<file path="config.mk">
export PLATFORM = ihp-sg13g2
export DESIGN_NAME = panda_risc_v_dispatch_ctrl_flat
export DESIGN_NICKNAME = d
export VERILOG_FILES = /design/src/rtl/panda_risc_v_dspt_pkg.sv /design/src/rtl/panda_risc_v_dispatch_ctrl_if.sv /design/src/rtl/panda_risc_v_dspt_scoreboard.sv /design/src/rtl/panda_risc_v_dispatch_ctrl.sv /design/src/flat_wrapper.sv
export SDC_FILE = /design/constraint.sdc
export NUM_CORES = 1
export LEC_CHECK = 0
export ABC_CLOCK_PERIOD_IN_PS = 2240
export BUFFER_PORTS_ARGS = -buffer_cell sg13g2_buf_2
export CORE_ASPECT_RATIO = 0.5
export CORE_MARGIN = 25
export CORE_UTILIZATION = 53
export CTS_CLUSTER_SIZE = 8
export DETAILED_ROUTE_END_ITERATION = 6
export PLACE_DENSITY = 0.95
export SLEW_MARGIN = 20
export SYNTH_ARGS = -nofsm -noshare
export SYNTH_HDL_FRONTEND = slang
export SYNTH_SLANG_ARGS = --single-unit
</file>
<file path="constraint.sdc">
create_clock -name clk -period 2.24 [get_ports clk]
set_input_delay 0.336 -clock clk [delete_from_list [all_inputs] [get_ports clk]]
set_output_delay 0.336 -clock clk [all_outputs]
set_load 0.01 [all_outputs]
</file>
<file path="src/rtl/panda_risc_v_dspt_pkg.sv">
// Shared definitions for the dispatch controller: instruction-type bit
// positions (same order as the decoder's packed type), unit-select encoding
// and the default payload width.
package panda_risc_v_dspt_pkg;

    localparam int DSPT_PLD_W_DEF = 128;

    localparam int INST_TYPE_W      = 7;
    localparam int INST_TYPE_REM    = 0;
    localparam int INST_TYPE_DIV    = 1;
    localparam int INST_TYPE_MUL    = 2;
    localparam int INST_TYPE_STORE  = 3;
    localparam int INST_TYPE_LOAD   = 4;
    localparam int INST_TYPE_CSR_RW = 5;
    localparam int INST_TYPE_B      = 6;

    typedef enum logic [2:0] {
        UNIT_ALU = 3'd0,
        UNIT_LSU = 3'd1,
        UNIT_CSR = 3'd2,
        UNIT_MUL = 3'd3,
        UNIT_DIV = 3'd4
    } dspt_unit_e;

    typedef enum logic {
        DSPT_EMPTY = 1'b0,
        DSPT_FULL  = 1'b1
    } dspt_state_e;

    // Target unit for a packed instruction type; branches fall through to ALU.
    function automatic dspt_unit_e dspt_unit_of(input logic [INST_TYPE_W-1:0] t);
        if (t[INST_TYPE_LOAD] | t[INST_TYPE_STORE])
            return UNIT_LSU;
        else if (t[INST_TYPE_CSR_RW])
            return UNIT_CSR;
        else if (t[INST_TYPE_MUL])
            return UNIT_MUL;
        else if (t[INST_TYPE_DIV] | t[INST_TYPE_REM])
            return UNIT_DIV;
        else
            return UNIT_ALU;
    endfunction

    // Long-latency ops whose destination must be tracked until write-back.
    function automatic logic dspt_tracks_rd(input logic [INST_TYPE_W-1:0] t);
        return t[INST_TYPE_LOAD] | t[INST_TYPE_MUL] | t[INST_TYPE_DIV] | t[INST_TYPE_REM];
    endfunction

endpackage

</file>
<file path="src/rtl/panda_risc_v_dispatch_ctrl_if.sv">
// Dispatch controller bus: decode-side handshake, per-unit issue handshakes,
// shared payload, write-back notifications and the scoreboard view.
// slave = the dispatch controller, master = its surroundings.
interface panda_risc_v_dispatch_ctrl_if
    import panda_risc_v_dspt_pkg::*;
#(
    parameter int PLD_W = DSPT_PLD_W_DEF
);
    logic             s_dcd_valid;
    logic             s_dcd_ready;
    logic [PLD_W-1:0] s_dcd_pld;
    logic [6:0]       s_dcd_type;
    logic [4:0]       s_dcd_rs1_id;
    logic [4:0]       s_dcd_rs2_id;
    logic [4:0]       s_dcd_rd_id;
    logic             s_dcd_rs1_vld;
    logic             s_dcd_rs2_vld;
    logic             s_dcd_rd_vld;

    logic             m_alu_valid;
    logic             m_alu_ready;
    logic             m_lsu_valid;
    logic             m_lsu_ready;
    logic             m_csr_valid;
    logic             m_csr_ready;
    logic             m_mul_valid;
    logic             m_mul_ready;
    logic             m_div_valid;
    logic             m_div_ready;
    logic [PLD_W-1:0] m_pld;

    logic             lsu_wb_vld;
    logic [4:0]       lsu_wb_rd;
    logic             md_wb_vld;
    logic [4:0]       md_wb_rd;
    logic             flush;
    logic [31:0]      pending_vec;

    modport slave (
        input  s_dcd_valid, s_dcd_pld, s_dcd_type,
               s_dcd_rs1_id, s_dcd_rs2_id, s_dcd_rd_id,
               s_dcd_rs1_vld, s_dcd_rs2_vld, s_dcd_rd_vld,
               m_alu_ready, m_lsu_ready, m_csr_ready, m_mul_ready, m_div_ready,
               lsu_wb_vld, lsu_wb_rd, md_wb_vld, md_wb_rd, flush,
        output s_dcd_ready,
               m_alu_valid, m_lsu_valid, m_csr_valid, m_mul_valid, m_div_valid,
               m_pld, pending_vec
    );

    modport master (
        output s_dcd_valid, s_dcd_pld, s_dcd_type,
               s_dcd_rs1_id, s_dcd_rs2_id, s_dcd_rd_id,
               s_dcd_rs1_vld, s_dcd_rs2_vld, s_dcd_rd_vld,
               m_alu_ready, m_lsu_ready, m_csr_ready, m_mul_ready, m_div_ready,
               lsu_wb_vld, lsu_wb_rd, md_wb_vld, md_wb_rd, flush,
        input  s_dcd_ready,
               m_alu_valid, m_lsu_valid, m_csr_valid, m_mul_valid, m_div_valid,
               m_pld, pending_vec
    );

endinterface

</file>
<file path="src/rtl/panda_risc_v_dspt_scoreboard.sv">
// 32-entry pending-destination scoreboard with one set port, two clear ports
// and a three-operand hazard lookup. x0 is never pending.
// Optional: PANDA_RISC_V_DSPT_WB_FWD_EN makes a register being cleared this
// cycle look free to the lookup, so a waiting op can issue in the write-back
// cycle itself.
module panda_risc_v_dspt_scoreboard (
    input  logic        clk,
    input  logic        sys_rst,
    input  logic        set_vld,
    input  logic [4:0]  set_rd,
    input  logic        clr0_vld,
    input  logic [4:0]  clr0_rd,
    input  logic        clr1_vld,
    input  logic [4:0]  clr1_rd,
    input  logic        rs1_vld,
    input  logic [4:0]  rs1_id,
    input  logic        rs2_vld,
    input  logic [4:0]  rs2_id,
    input  logic        rd_vld,
    input  logic [4:0]  rd_id,
    output logic        hazard,
    output logic [31:0] pend_vec
);
    logic [31:0] pend_q;
    logic [31:0] set_mask;
    logic [31:0] clr_mask;
    logic [31:0] look_mask;

    // Decode set/clear ports into masks and evaluate the operand hazard.
    always_comb begin
        set_mask = '0;
        clr_mask = '0;
        if (set_vld)
            set_mask[set_rd] = 1'b1;
        if (clr0_vld)
            clr_mask[clr0_rd] = 1'b1;
        if (clr1_vld)
            clr_mask[clr1_rd] = 1'b1;
`ifdef PANDA_RISC_V_DSPT_WB_FWD_EN
        look_mask = pend_q & ~clr_mask;
`else
        look_mask = pend_q;
`endif
        hazard = (rs1_vld & look_mask[rs1_id])
               | (rs2_vld & look_mask[rs2_id])
               | (rd_vld  & look_mask[rd_id]);
    end

    // Clear first, then set, so a re-issue to the same rd stays pending.
    always_ff @(posedge clk) begin
        if (sys_rst)
            pend_q <= '0;
        else
            pend_q <= ((pend_q & ~clr_mask) | set_mask) & 32'hFFFF_FFFE;
    end

    assign pend_vec = pend_q;

endmodule

</file>
<file path="src/rtl/panda_risc_v_dispatch_ctrl.sv">
// Single-entry dispatch stage: holds one decoded instruction, routes it to
// ALU/LSU/CSR/MUL/DIV once its operands and destination are free, and tracks
// outstanding long-latency destinations in a scoreboard.
// Optional: PANDA_RISC_V_DSPT_WB_FWD_EN (handled in the scoreboard) lets an
// op issue in the same cycle as the write-back it waits for.
//
// state      | meaning
// DSPT_EMPTY | no instruction held, decode side may hand one over
// DSPT_FULL  | instruction held, waiting for hazards to clear and unit ready
module panda_risc_v_dispatch_ctrl
    import panda_risc_v_dspt_pkg::*;
#(
    parameter int PLD_W = DSPT_PLD_W_DEF
) (
    input  logic                         clk,
    input  logic                         sys_rst,
    panda_risc_v_dispatch_ctrl_if.slave  bus
);
    dspt_state_e      state_q;
    logic [PLD_W-1:0] pld_q;
    logic [6:0]       type_q;
    logic [4:0]       rs1_id_q;
    logic [4:0]       rs2_id_q;
    logic [4:0]       rd_id_q;
    logic             rs1_vld_q;
    logic             rs2_vld_q;
    logic             rd_vld_q;

    dspt_unit_e       unit_sel;
    logic             hazard;
    logic             issue_vld;
    logic             unit_ready;
    logic             issue_fire;
    logic             dcd_ready;
    logic             accept;
    logic             sb_set;

    panda_risc_v_dspt_scoreboard u_scoreboard (
        .clk      (clk),
        .sys_rst  (sys_rst),
        .set_vld  (sb_set),
        .set_rd   (rd_id_q),
        .clr0_vld (bus.lsu_wb_vld),
        .clr0_rd  (bus.lsu_wb_rd),
        .clr1_vld (bus.md_wb_vld),
        .clr1_rd  (bus.md_wb_rd),
        .rs1_vld  (rs1_vld_q),
        .rs1_id   (rs1_id_q),
        .rs2_vld  (rs2_vld_q),
        .rs2_id   (rs2_id_q),
        .rd_vld   (rd_vld_q),
        .rd_id    (rd_id_q),
        .hazard   (hazard),
        .pend_vec (bus.pending_vec)
    );

    // Issue decision: flush and reset suppress both issue and accept, so
    // neither the held entry nor the scoreboard can change under them.
    always_comb begin
        unit_sel  = dspt_unit_of(type_q);
        issue_vld = (state_q == DSPT_FULL) & ~hazard & ~bus.flush & ~sys_rst;
        unit_ready = 1'b0;
        case (unit_sel)
            UNIT_ALU: unit_ready = bus.m_alu_ready;
            UNIT_LSU: unit_ready = bus.m_lsu_ready;
            UNIT_CSR: unit_ready = bus.m_csr_ready;
            UNIT_MUL: unit_ready = bus.m_mul_ready;
            UNIT_DIV: unit_ready = bus.m_div_ready;
            default:  unit_ready = 1'b0;
        endcase
        issue_fire = issue_vld & unit_ready;
        dcd_ready  = ~sys_rst & ~bus.flush & ((state_q == DSPT_EMPTY) | issue_fire);
        accept     = bus.s_dcd_valid & dcd_ready;
        sb_set     = issue_fire & dspt_tracks_rd(type_q) & rd_vld_q & (rd_id_q != 5'd0);
    end

    assign bus.s_dcd_ready = dcd_ready;
    assign bus.m_alu_valid = issue_vld & (unit_sel == UNIT_ALU);
    assign bus.m_lsu_valid = issue_vld & (unit_sel == UNIT_LSU);
    assign bus.m_csr_valid = issue_vld & (unit_sel == UNIT_CSR);
    assign bus.m_mul_valid = issue_vld & (unit_sel == UNIT_MUL);
    assign bus.m_div_valid = issue_vld & (unit_sel == UNIT_DIV);
    assign bus.m_pld       = pld_q;

    // Holding-register FSM; an accept in FULL is a back-to-back replace.
    always_ff @(posedge clk) begin
        if (sys_rst) begin
            state_q   <= DSPT_EMPTY;
            pld_q     <= '0;
            type_q    <= '0;
            rs1_id_q  <= '0;
            rs2_id_q  <= '0;
            rd_id_q   <= '0;
            rs1_vld_q <= 1'b0;
            rs2_vld_q <= 1'b0;
            rd_vld_q  <= 1'b0;
        end else begin
            if (accept) begin
                pld_q     <= bus.s_dcd_pld;
                type_q    <= bus.s_dcd_type;
                rs1_id_q  <= bus.s_dcd_rs1_id;
                rs2_id_q  <= bus.s_dcd_rs2_id;
                rd_id_q   <= bus.s_dcd_rd_id;
                rs1_vld_q <= bus.s_dcd_rs1_vld;
                rs2_vld_q <= bus.s_dcd_rs2_vld;
                rd_vld_q  <= bus.s_dcd_rd_vld;
            end
            case (state_q)
                DSPT_EMPTY: begin
                    if (accept)
                        state_q <= DSPT_FULL;
                end
                DSPT_FULL: begin
                    if (bus.flush)
                        state_q <= DSPT_EMPTY;
                    else if (!accept && issue_fire)
                        state_q <= DSPT_EMPTY;
                end
                default: state_q <= DSPT_EMPTY;
            endcase
        end
    end

endmodule

</file>
<file path="src/flat_wrapper.sv">
// flat-port wrapper written by rule: the top's interface ports become plain ports
module panda_risc_v_dispatch_ctrl_flat import panda_risc_v_dspt_pkg::*;
#(
    parameter int PLD_W = DSPT_PLD_W_DEF
)
  (clk, sys_rst, bus_s_dcd_valid, bus_s_dcd_pld, bus_s_dcd_type, bus_s_dcd_rs1_id, bus_s_dcd_rs2_id, bus_s_dcd_rd_id, bus_s_dcd_rs1_vld, bus_s_dcd_rs2_vld, bus_s_dcd_rd_vld, bus_m_alu_ready, bus_m_lsu_ready, bus_m_csr_ready, bus_m_mul_ready, bus_m_div_ready, bus_lsu_wb_vld, bus_lsu_wb_rd, bus_md_wb_vld, bus_md_wb_rd, bus_flush, bus_s_dcd_ready, bus_m_alu_valid, bus_m_lsu_valid, bus_m_csr_valid, bus_m_mul_valid, bus_m_div_valid, bus_m_pld, bus_pending_vec);
  panda_risc_v_dispatch_ctrl_if #(.PLD_W(PLD_W)) bus_i ();
  input  logic clk;
  input  logic sys_rst;
  input wire logic [$bits(bus_i.s_dcd_valid)-1:0] bus_s_dcd_valid;
  input wire logic [$bits(bus_i.s_dcd_pld)-1:0] bus_s_dcd_pld;
  input wire logic [$bits(bus_i.s_dcd_type)-1:0] bus_s_dcd_type;
  input wire logic [$bits(bus_i.s_dcd_rs1_id)-1:0] bus_s_dcd_rs1_id;
  input wire logic [$bits(bus_i.s_dcd_rs2_id)-1:0] bus_s_dcd_rs2_id;
  input wire logic [$bits(bus_i.s_dcd_rd_id)-1:0] bus_s_dcd_rd_id;
  input wire logic [$bits(bus_i.s_dcd_rs1_vld)-1:0] bus_s_dcd_rs1_vld;
  input wire logic [$bits(bus_i.s_dcd_rs2_vld)-1:0] bus_s_dcd_rs2_vld;
  input wire logic [$bits(bus_i.s_dcd_rd_vld)-1:0] bus_s_dcd_rd_vld;
  input wire logic [$bits(bus_i.m_alu_ready)-1:0] bus_m_alu_ready;
  input wire logic [$bits(bus_i.m_lsu_ready)-1:0] bus_m_lsu_ready;
  input wire logic [$bits(bus_i.m_csr_ready)-1:0] bus_m_csr_ready;
  input wire logic [$bits(bus_i.m_mul_ready)-1:0] bus_m_mul_ready;
  input wire logic [$bits(bus_i.m_div_ready)-1:0] bus_m_div_ready;
  input wire logic [$bits(bus_i.lsu_wb_vld)-1:0] bus_lsu_wb_vld;
  input wire logic [$bits(bus_i.lsu_wb_rd)-1:0] bus_lsu_wb_rd;
  input wire logic [$bits(bus_i.md_wb_vld)-1:0] bus_md_wb_vld;
  input wire logic [$bits(bus_i.md_wb_rd)-1:0] bus_md_wb_rd;
  input wire logic [$bits(bus_i.flush)-1:0] bus_flush;
  output wire logic [$bits(bus_i.s_dcd_ready)-1:0] bus_s_dcd_ready;
  output wire logic [$bits(bus_i.m_alu_valid)-1:0] bus_m_alu_valid;
  output wire logic [$bits(bus_i.m_lsu_valid)-1:0] bus_m_lsu_valid;
  output wire logic [$bits(bus_i.m_csr_valid)-1:0] bus_m_csr_valid;
  output wire logic [$bits(bus_i.m_mul_valid)-1:0] bus_m_mul_valid;
  output wire logic [$bits(bus_i.m_div_valid)-1:0] bus_m_div_valid;
  output wire logic [$bits(bus_i.m_pld)-1:0] bus_m_pld;
  output wire logic [$bits(bus_i.pending_vec)-1:0] bus_pending_vec;
  assign bus_i.s_dcd_valid = bus_s_dcd_valid;
  assign bus_i.s_dcd_pld = bus_s_dcd_pld;
  assign bus_i.s_dcd_type = bus_s_dcd_type;
  assign bus_i.s_dcd_rs1_id = bus_s_dcd_rs1_id;
  assign bus_i.s_dcd_rs2_id = bus_s_dcd_rs2_id;
  assign bus_i.s_dcd_rd_id = bus_s_dcd_rd_id;
  assign bus_i.s_dcd_rs1_vld = bus_s_dcd_rs1_vld;
  assign bus_i.s_dcd_rs2_vld = bus_s_dcd_rs2_vld;
  assign bus_i.s_dcd_rd_vld = bus_s_dcd_rd_vld;
  assign bus_i.m_alu_ready = bus_m_alu_ready;
  assign bus_i.m_lsu_ready = bus_m_lsu_ready;
  assign bus_i.m_csr_ready = bus_m_csr_ready;
  assign bus_i.m_mul_ready = bus_m_mul_ready;
  assign bus_i.m_div_ready = bus_m_div_ready;
  assign bus_i.lsu_wb_vld = bus_lsu_wb_vld;
  assign bus_i.lsu_wb_rd = bus_lsu_wb_rd;
  assign bus_i.md_wb_vld = bus_md_wb_vld;
  assign bus_i.md_wb_rd = bus_md_wb_rd;
  assign bus_i.flush = bus_flush;
  assign bus_s_dcd_ready = bus_i.s_dcd_ready;
  assign bus_m_alu_valid = bus_i.m_alu_valid;
  assign bus_m_lsu_valid = bus_i.m_lsu_valid;
  assign bus_m_csr_valid = bus_i.m_csr_valid;
  assign bus_m_mul_valid = bus_i.m_mul_valid;
  assign bus_m_div_valid = bus_i.m_div_valid;
  assign bus_m_pld = bus_i.m_pld;
  assign bus_pending_vec = bus_i.pending_vec;
  panda_risc_v_dispatch_ctrl #(.PLD_W(PLD_W)) u_core (.clk(clk), .sys_rst(sys_rst), .bus(bus_i));
endmodule
</file>
Yosys cells after proc, flatten, opt, wreduce, memory -nomap -nowiden

Index checks and enable logic that the tools add are counted.

Register bits: 185
Latch bits: 0
Bits in writable memories: 0
Memory bits (read-only): 0
Bits of input ports: 174
Logic and storage cells: 88
Memories: 0

Add/sub/neg operators: 0
Multipliers: 0
Div/mod/pow operators: 0
$lt $le $gt $ge: 8
Eq/ne operators: 4
Shift-type cells: 0
Muxes and demuxes: 24
Bitwise gates (word level): 34
Reduce and logical (&&, ||, !) cells: 7

Operators with widths:

| kind               | number |
|---|---|
| $mux 32            | 3 |
| $or 32x32->32      | 2 |
| $and 32x32->32     | 1 |
| $not 32->32        | 1 |
| $lt 5x6->1 const B | 5 |
| $and 1x1->1        | 18 |
| $bmux 1 s5         | 3 |
| $demux 1 s5        | 3 |
| $ge 5x1->1 const B | 3 |
| $mux 3             | 4 |
| $mux 1             | 9 |
| $or 1x1->1         | 8 |
| $eq 3x2->1 const B | 2 |
| $pmux 1 s5         | 1 |
| $reduce_bool 5->1  | 1 |
| $logic_and 1x1->1  | 4 |
| $not 1->1          | 4 |
| $eq 3x1->1 const B | 1 |
| $eq 3x3->1 const B | 1 |
| $logic_not 3->1    | 1 |
| $pmux 1 s2         | 1 |
| $logic_not 1->1    | 1 |

Depth between registers and ports, before layout

Gate-level depths: netlist of run 1.

Word-level depth: 18
Depth in mapped cells: 13
Gate-level depth less buffers: 8

Hierarchy

Synthesis of run 1 repeated with hierarchy kept, for this count alone.

Cells, all modules: 796
Area total of the unflattened synthesis: 17,274.4 sq um

By module, submodules not included:

| module                       | instances | cells each | area each (sq um) |
|---|---|---|---|
| panda_risc_v_dispatch_ctrl   | 1         | 532        | 12,762.5 |
| panda_risc_v_dspt_scoreboard | 1         | 264        | 4,512.0 |

Worst setup path before layout of run 1

OpenSTA, ideal clock, no wires.

Kind: reg2out
Start: reg u_core.rs2_id_q[2]
End: out bus_m_alu_valid
Data arrival time: 1.482 ns
Setup slack: 0.422 ns
Stages on the path, launching flop included: 11
Path buffers: 2
Cell sequence: dfrbpq_1 buf_16 buf_16 mux2_1 mux4_1 o21ai_1 or4_1 nand3_1 nor3_2 nand4_1 nor3_1

Cells in the longest elaborated chain, start to end: 10

RTL lines:

| element                      | RTL line                           | text |
|---|---|---|
| from (decl)                  | panda_risc_v_dispatch_ctrl.sv:23   | `logic [4:0] rs2_id_q;` |
| from (signal assigned)       | panda_risc_v_dispatch_ctrl.sv:102  | `rs2_id_q <= bus.s_dcd_rs2_id;` |
| $bmux 1 s5                   | panda_risc_v_dspt_scoreboard.sv:45 | `\| (rs2_vld & look_mask[rs2_id])` |
| $mux 1 (implied by the code) | panda_risc_v_dspt_scoreboard.sv:45 |  |
| $and 1x1->1                  | panda_risc_v_dspt_scoreboard.sv:45 |  |
| $or 1x1->1                   | panda_risc_v_dspt_scoreboard.sv:45 |  |
| $or 1x1->1                   | panda_risc_v_dspt_scoreboard.sv:46 | `\| (rd_vld & look_mask[rd_id]);` |
| $not 1->1                    | panda_risc_v_dispatch_ctrl.sv:61   | `issue_vld = (state_q == DSPT_FULL) & ~hazard & ~bus.flush & ~sys_rst;` |
| $and 1x1->1 (3 in series)    | panda_risc_v_dispatch_ctrl.sv:61   |  |
| $and 1x1->1                  | panda_risc_v_dispatch_ctrl.sv:78   | `assign bus.m_alu_valid = issue_vld & (unit_sel == UNIT_ALU);` |
| to (decl)                    | flat_wrapper.sv:30                 | `output wire logic [$bits(bus_i.m_alu_valid)-1:0] bus_m_alu_valid;` |

Every way passes these cells. The select of a mux whose other input is x is not followed.

Worst setup path after layout of run 1

Start: reg u_core.rd_id_q[1]
End: out bus_m_div_valid

Cells in the longest elaborated chain, start to end: 9

RTL lines:

| element                      | RTL line                           | text |
|---|---|---|
| from (decl)                  | panda_risc_v_dispatch_ctrl.sv:24   | `logic [4:0] rd_id_q;` |
| from (signal assigned)       | panda_risc_v_dispatch_ctrl.sv:103  | `rd_id_q <= bus.s_dcd_rd_id;` |
| $bmux 1 s5                   | panda_risc_v_dspt_scoreboard.sv:46 |  |
| $mux 1 (implied by the code) | panda_risc_v_dspt_scoreboard.sv:46 |  |
| $and 1x1->1                  | panda_risc_v_dspt_scoreboard.sv:46 |  |
| $or 1x1->1                   | panda_risc_v_dspt_scoreboard.sv:46 |  |
| $not 1->1                    | panda_risc_v_dispatch_ctrl.sv:61   |  |
| $and 1x1->1 (3 in series)    | panda_risc_v_dispatch_ctrl.sv:61   |  |
| $and 1x1->1                  | panda_risc_v_dispatch_ctrl.sv:82   | `assign bus.m_div_valid = issue_vld & (unit_sel == UNIT_DIV);` |
| to (decl)                    | flat_wrapper.sv:34                 | `output wire logic [$bits(bus_i.m_div_valid)-1:0] bus_m_div_valid;` |

Every way passes these cells. The select of a mux whose other input is x is not followed.

==> results.cfg, run 1 <==
[global_routing]
grt_pass1_wl_um = 74300
overflow = 0
antenna_found_initial = 0
grt_start_max_net_pins = 17
grt.total_usage = 0.121
grt_pass1_vias = 8866

[floorplanning]
dieArea_mm2 = 0.0553
tap_cells = 0
die_h_um = 179
die_w_um = 308
coreArea_mm2 = 0.0322
start_util = 0.550
rows = 33
ios = 340

[synth]
synth_comb_area_leader = multiplexers
ys.warnings.count = 1
synth_cells = 839
ys_ff_latch = 184
yosysSeqAreaShare = 0.509
avgSynthCellArea_um2 = 21.1
yosys_most_used_dff = dfrbpq_1
synth.distinct_cells = 34
netlist_area_mm2 = 0.0177
synth_compound_area_frac = 0.0506
synth_xor_xnor_area_share = 0
yosys.area_share.simple = 0.152
synthMuxAreaShare = 0.207

[place]
port_buffers = 337
pre_cts_ws_ns = 0.123
hpwl_um = 38200
gp_congestion = 0.558
dp_cells = 1360

[clock_network]
clkSlewWorstSetupHoldPaths_ns = 0.03
cts_tree = done
cts_root_buf = buf_8
clockBufferDepth = 3
clock-sinks = 184
clock_latency_ns = 0.38
cts_made_buffers = 49
hold_buffers = 0
htreeDepth = 5

[sta]
finalSetupViolCount = 13
layout_setup_ws_ns = -0.321
worstMarginPinSlew_ns = 0.546
slew_headroom = 0.782
clock_skew_ns = 0.0114
finalHoldViolCount = 0
drv_fanout = 1
period_minus_slack_ns = 2.56
fin_crit_sh = 1.14
maxSlewViolCount = 0
fmax_mhz = 391
rsz0062_at_grt = yes

[cells_and_area]
fill_cells = 1292
drive_gt1_frac = 0.307
antenna_cells = 0
layout.cells.non_filler = 1437
synthToLayoutAreaGrowth_pct = 32.5
utilization = 0.729
nets = 1605

[worst_hold_path]
min_from = bus_s_dcd_pld[102]
min_path_type = in -> reg
whs_path_depth = 2
hold-path-endpoint = u_core.bus.m_pld[102]

[worst_setup_path]
crit_fanout = 7
cp.arrival_ns = 2.22
r2r_start = u_core.rd_id_q[1]
rr_endpoint = u_core.u_scoreboard.pend_vec[12]
worstRegToRegCells = 16
path_class = reg -> out
start_kind = flip-flop
worstPathRequired_ns = 1.90
reg2reg_slack_ns = -0.07
cp-end-kind = primary output

[routing]
dr.pass1.iters = 5
drc = 0
final_antenna_net_count = 0
num_vias = 9344
wl_per_cell_um = 38.3
vias_per_cell = 6.50
drtIter0Drc = 1186
routed_wirelength_um = 55100

[run_status]
status = finished with violations
violations = fanout limit, setup timing

[power_and_ir_drop]
ir_drop_v = 0.00400
p_leak_uw = 0.741
power_density_mw_per_mm2 = 371

[flow_run]
drv_cap = 0
## repair_timing
action / 4_1_cts / 5_1_grt
pin swaps: 10 / 11
setup buffers: 12 / 10
endpoints found under the setup margin: 74 / 131
hold endpoints to repair: 0 / 0
gates resized for setup: 18 / 19
## through the flow
stage	area [um^2]	TNS, ns	power, uW	hold slack [ns]
floorplan	19000	0	5180	0.329
global placement	21600	0	5400	0.334
detailed placement	21600	0	5440	0.342
CTS	23300	-0.338	8650	0.123
global route	23500	-4.14	8920	0.119
finish	23500	-1.44	8700	0.151
## worst max-delay path, cell delays in order, from the launching register on
cell and delay, ns:
dfrbpq_2 0.20, buf_8 0.08, buf_8 0.08, mux2_1 0.18, a22oi_1 0.15, o21ai_1 0.14
nand3_1 0.09, nand4_1 0.17, buf_2 0.14, nor3_2 0.10, nand4_1 0.25, buf_1 0.14
nor2_2 0.05, buf_2 0.09
## cells in the final DEF (no fill, tap or decap), drive strengths merged
master,instances
nand4,9
a21oi,6
dfrbpq,184
inv,37
nand3b,24
buf,480
or3,1
a221oi,9
tielo,1
nand2b,11
or4,1
nor4,2
mux4,16
a22oi,28
and2,9
tiehi,184
nor2,20
and3,10
nor3,17
nand3,14
nor2b,151
a21o,8
nand2,12
mux2,168
o21ai,33
and4,2
## Yosys cell counts, types with 14 or more instances
master / instances / area (um^2)
nand3_1: 14 / 127
o21ai_1: 33 / 299
mux4_1: 16 / 610
nor3_1: 15 / 136
buf_1: 37 / 269
mux2_1: 168 / 3050
nor2_1: 20 / 145
nor2b_1: 151 / 1370
dfrbpq_1: 184 / 9010
nand3b_1: 24 / 305
a22oi_1: 28 / 304
inv_1: 28 / 152
## power by group
group	switching, uW	total, uW	internal (uW)
clock	1100	3230	2130
sequential	68.2	4710	4640
combinational	349	759	410
total	1520	8700	7180
## worst max path at each step
stage                       start         endpoint  depth (start not counted)
3_3_place_gp   u_core.rs2_id_q[2]  bus_m_alu_valid                         10
3_5_place_dp   u_core.rs2_id_q[2]  bus_m_alu_valid                         10
2_1_floorplan  u_core.rs2_id_q[2]  bus_m_alu_valid                         10
5_1_grt         u_core.rd_id_q[1]  bus_m_div_valid                         13
6_report        u_core.rd_id_q[1]  bus_m_div_valid                         13
4_1_cts         u_core.rd_id_q[1]  bus_m_alu_valid                         12
## registers in the layout (all words and copies together), names as in the netlist
| register | flops |
|---|---|
| u_core.bus.m_pld | 128 |
| u_core.u_scoreboard.pend_vec | 31 |
| u_core.type_q | 6 |
| u_core.rd_id_q | 5 |
| u_core.rs1_id_q | 5 |
| u_core.rs2_id_q | 5 |
| u_core.rd_vld_q | 1 |
| u_core.rs1_vld_q | 1 |
| u_core.rs2_vld_q | 1 |
| u_core.state_q | 1 |
## cell type report
type | count | area (um^2) | area share
clock buffer | 49 | 1500 | 0.0641
clock inverter | 8 | 43.5 | 0.00186
inverter | 29 | 163 | 0.00696
multi-input combinational | 551 | 7270 | 0.310
sequential | 184 | 9030 | 0.385
tie | 185 | 1340 | 0.0573
timing repair buffer | 431 | 4100 | 0.175
## metal layers
metal | GRT usage | up-vias | routed length [um]
Metal2 | 0.347 | 4352 | 30000
Metal5 | 0 | - | 365
Metal4 | 0.0284 | 48 | 7490
Metal1 | - | 4086 | -
Metal3 | 0.137 | 858 | 17200
## cells by family (layout without fill, tap and decap cells)
group / Yosys count / in the layout
AO/OA/AOI/OAI: 84 / 84
buffers and inverters: 102 / 517
flip-flops: 184 / 184
multiplexers: 184 / 184
other: 2 / 185
AND/OR/NAND/NOR: 283 / 283
Note: power is estimated with default switching activity, not from simulation.
==> inputs of run 2 (changes only) <==
--- a/config.mk
+++ b/config.mk
@@ -13,6 +13,7 @@
 export CTS_CLUSTER_SIZE = 8
 export DETAILED_ROUTE_END_ITERATION = 6
 export PLACE_DENSITY = 0.95
+export SETUP_SLACK_MARGIN = 0.15
 export SLEW_MARGIN = 20
 export SYNTH_ARGS = -nofsm -noshare
 export SYNTH_HDL_FRONTEND = slang
==> results.cfg, run 2 (synthesis results as in run 1) <==
[sta]
maxSlewViolCount = 0
worstMarginPinSlew_ns = 0.573
clock_skew_ns = 0.0172
slew_headroom = 0.771
drv_fanout = 1
fin_crit_sh = 1.16
rsz0062_at_grt = yes
finalHoldViolCount = 0
finalSetupTns_ns = -6.34
fmax_mhz = 383
finalSetupViolCount = 69
period_minus_slack_ns = 2.61
layout_setup_ws_ns = -0.368

[worst_setup_path]
worstRegToRegCells = 19
crit_fanout = 5
path_class = reg -> out
start_kind = flip-flop
cp.arrival_ns = 2.27
rr_endpoint = u_core.u_scoreboard.pend_vec[6]
cp-end-kind = primary output
worstPathRequired_ns = 1.90
r2r_start = u_core.rd_id_q[1]
reg2reg_slack_ns = -0.20

[worst_hold_path]
min_from = bus_s_dcd_pld[33]
whs_path_depth = 2
min_path_type = in -> reg
hold-path-endpoint = u_core.bus.m_pld[33]

[cells_and_area]
utilization = 0.768
antenna_cells = 0
drive_gt1_frac = 0.313
final_common_cell = buf_2
largest_reg_flops = 128
mostFrequentLayoutCells = 348 x buf_2, 184 x tiehi, 180 x dfrbpq_1, 168 x mux2_1, 150 x nor2b_1
synthToLayoutAreaGrowth_pct = 39.5
nets = 1639

[place]
hpwl_um = 38200
gp_congestion = 0.558
port_buffers = 337

[clock_network]
clock_latency_ns = 0.38
clock-sinks = 184
cts_made_buffers = 49
htreeDepth = 5
cts_root_buf = buf_8
clkSlewWorstSetupHoldPaths_ns = 0.04
clockBufferDepth = 3
cts_tree = done

[run_status]
violations = fanout limit, setup timing
status = finished with violations

[routing]
drtIter0Drc = 1356
metal3_wirelength_um = 18300
dr_wl_metal4_um = 8370
final_antenna_net_count = 0
vias_per_cell = 6.69
routed_wirelength_um = 58900
wl_metal2_um = 31900
dr.max_layer_used = Metal5
drc = 0
dr.pass1.iters = 5
num_vias = 9837
wl_per_cell_um = 40.0

[global_routing]
grt_pass1_wl_um = 75000
antenna_found_initial = 0
grt_pass1_vias = 8919
overflow = 0
grt.total_usage = 0.122
grt_start_max_net_pins = 17

[power_and_ir_drop]
ir_drop_v = 0.00463
power_density_mw_per_mm2 = 358
power.total_uw = 8850
p_leak_uw = 0.711

[floorplanning]
dieArea_mm2 = 0.0553
start_util = 0.550
tap_cells = 0
ios = 340
rows = 33
coreArea_mm2 = 0.0322
die_h_um = 179
die_w_um = 308

[flow_run]
drv_cap = 0
[run 2: cell count changes in the layout (fill, tap and decap cells not counted)]
cell	previous run	this run
buf_16	17	42
buf_1	57	68
buf_2	353	348
buf_8	49	53
dfrbpq_1	177	180
dfrbpq_2	7	4
and3_1	10	9
and3_2	0	1
buf_4	4	3
inv_1	34	35
inv_2	3	2
[run 2: stage by stage]
step / worst slack, ns / hold slack [ns] / cell area, um^2 / cells
final: -0.368 / 0.147 / 24700 / 1471
after global routing: -0.457 / 0.116 / 24700 / 1471
after CTS: -0.106 / 0.123 / 23300 / 1432
after detailed placement: 0.123 / 0.342 / 21600 / 1360
after global placement: 0.197 / 0.334 / 21600 / 1360
after floorplan: 0.422 / 0.329 / 19000 / 1022
[run 2: worst max-delay path: stages (launching register included)]
cell and delay (ns):
dfrbpq_2 0.21, buf_2 0.16, mux4_1 0.29, a22oi_1 0.15
and4_1 0.20, or4_1 0.12, nand3_1 0.13, nor3_2 0.14
nand4_1 0.21, buf_1 0.13, nor2_2 0.05, buf_2 0.09
[run 2: what timing repair did]
item,4_1_cts,5_1_grt
pin swaps,11,31
hold buffers,0,0
setup buffers,15,39
hold endpoints to repair,0,0
endpoints found under the setup margin,185,165
resized for setup,20,96
[run 2: report_power, final]
group	internal [uW]	total, uW	switching [uW]
logic	482	861	379
registers	4640	4710	70.5
clock network	2130	3270	1140
[run 2: layout make-up]
class	instances	area (um^2)
clock buffer	49	1500
clock inverter	8	43.5
fill	1156	7460
inverter	29	161
multi-input combinational	551	7270
sequential	184	9020
tie	185	1340
timing repair buffer	465	5350
[run 2: how the worst max path moves through the flow]
stage | slack [ns] | startpoint | end | cells past startpoint
3_3_place_gp | 0.20 | u_core.rs2_id_q[2] | bus_m_alu_valid | 10
6_report | -0.37 | u_core.rs2_id_q[2] | bus_m_div_valid | 11
3_5_place_dp | 0.12 | u_core.rs2_id_q[2] | bus_m_alu_valid | 10
5_1_grt | -0.46 | u_core.rs2_id_q[2] | bus_m_div_valid | 11
4_1_cts | -0.11 | u_core.rd_id_q[1] | bus_m_alu_valid | 12
2_1_floorplan | 0.42 | u_core.rs2_id_q[2] | bus_m_alu_valid | 10
[run 2: per-layer routing]
metal   global-route usage  vias to the layer above
Metal5            0.000125                        -
Metal4              0.0237                       55
Metal3               0.135                      946
Metal2               0.361                     4664
Metal1                   -                     4172
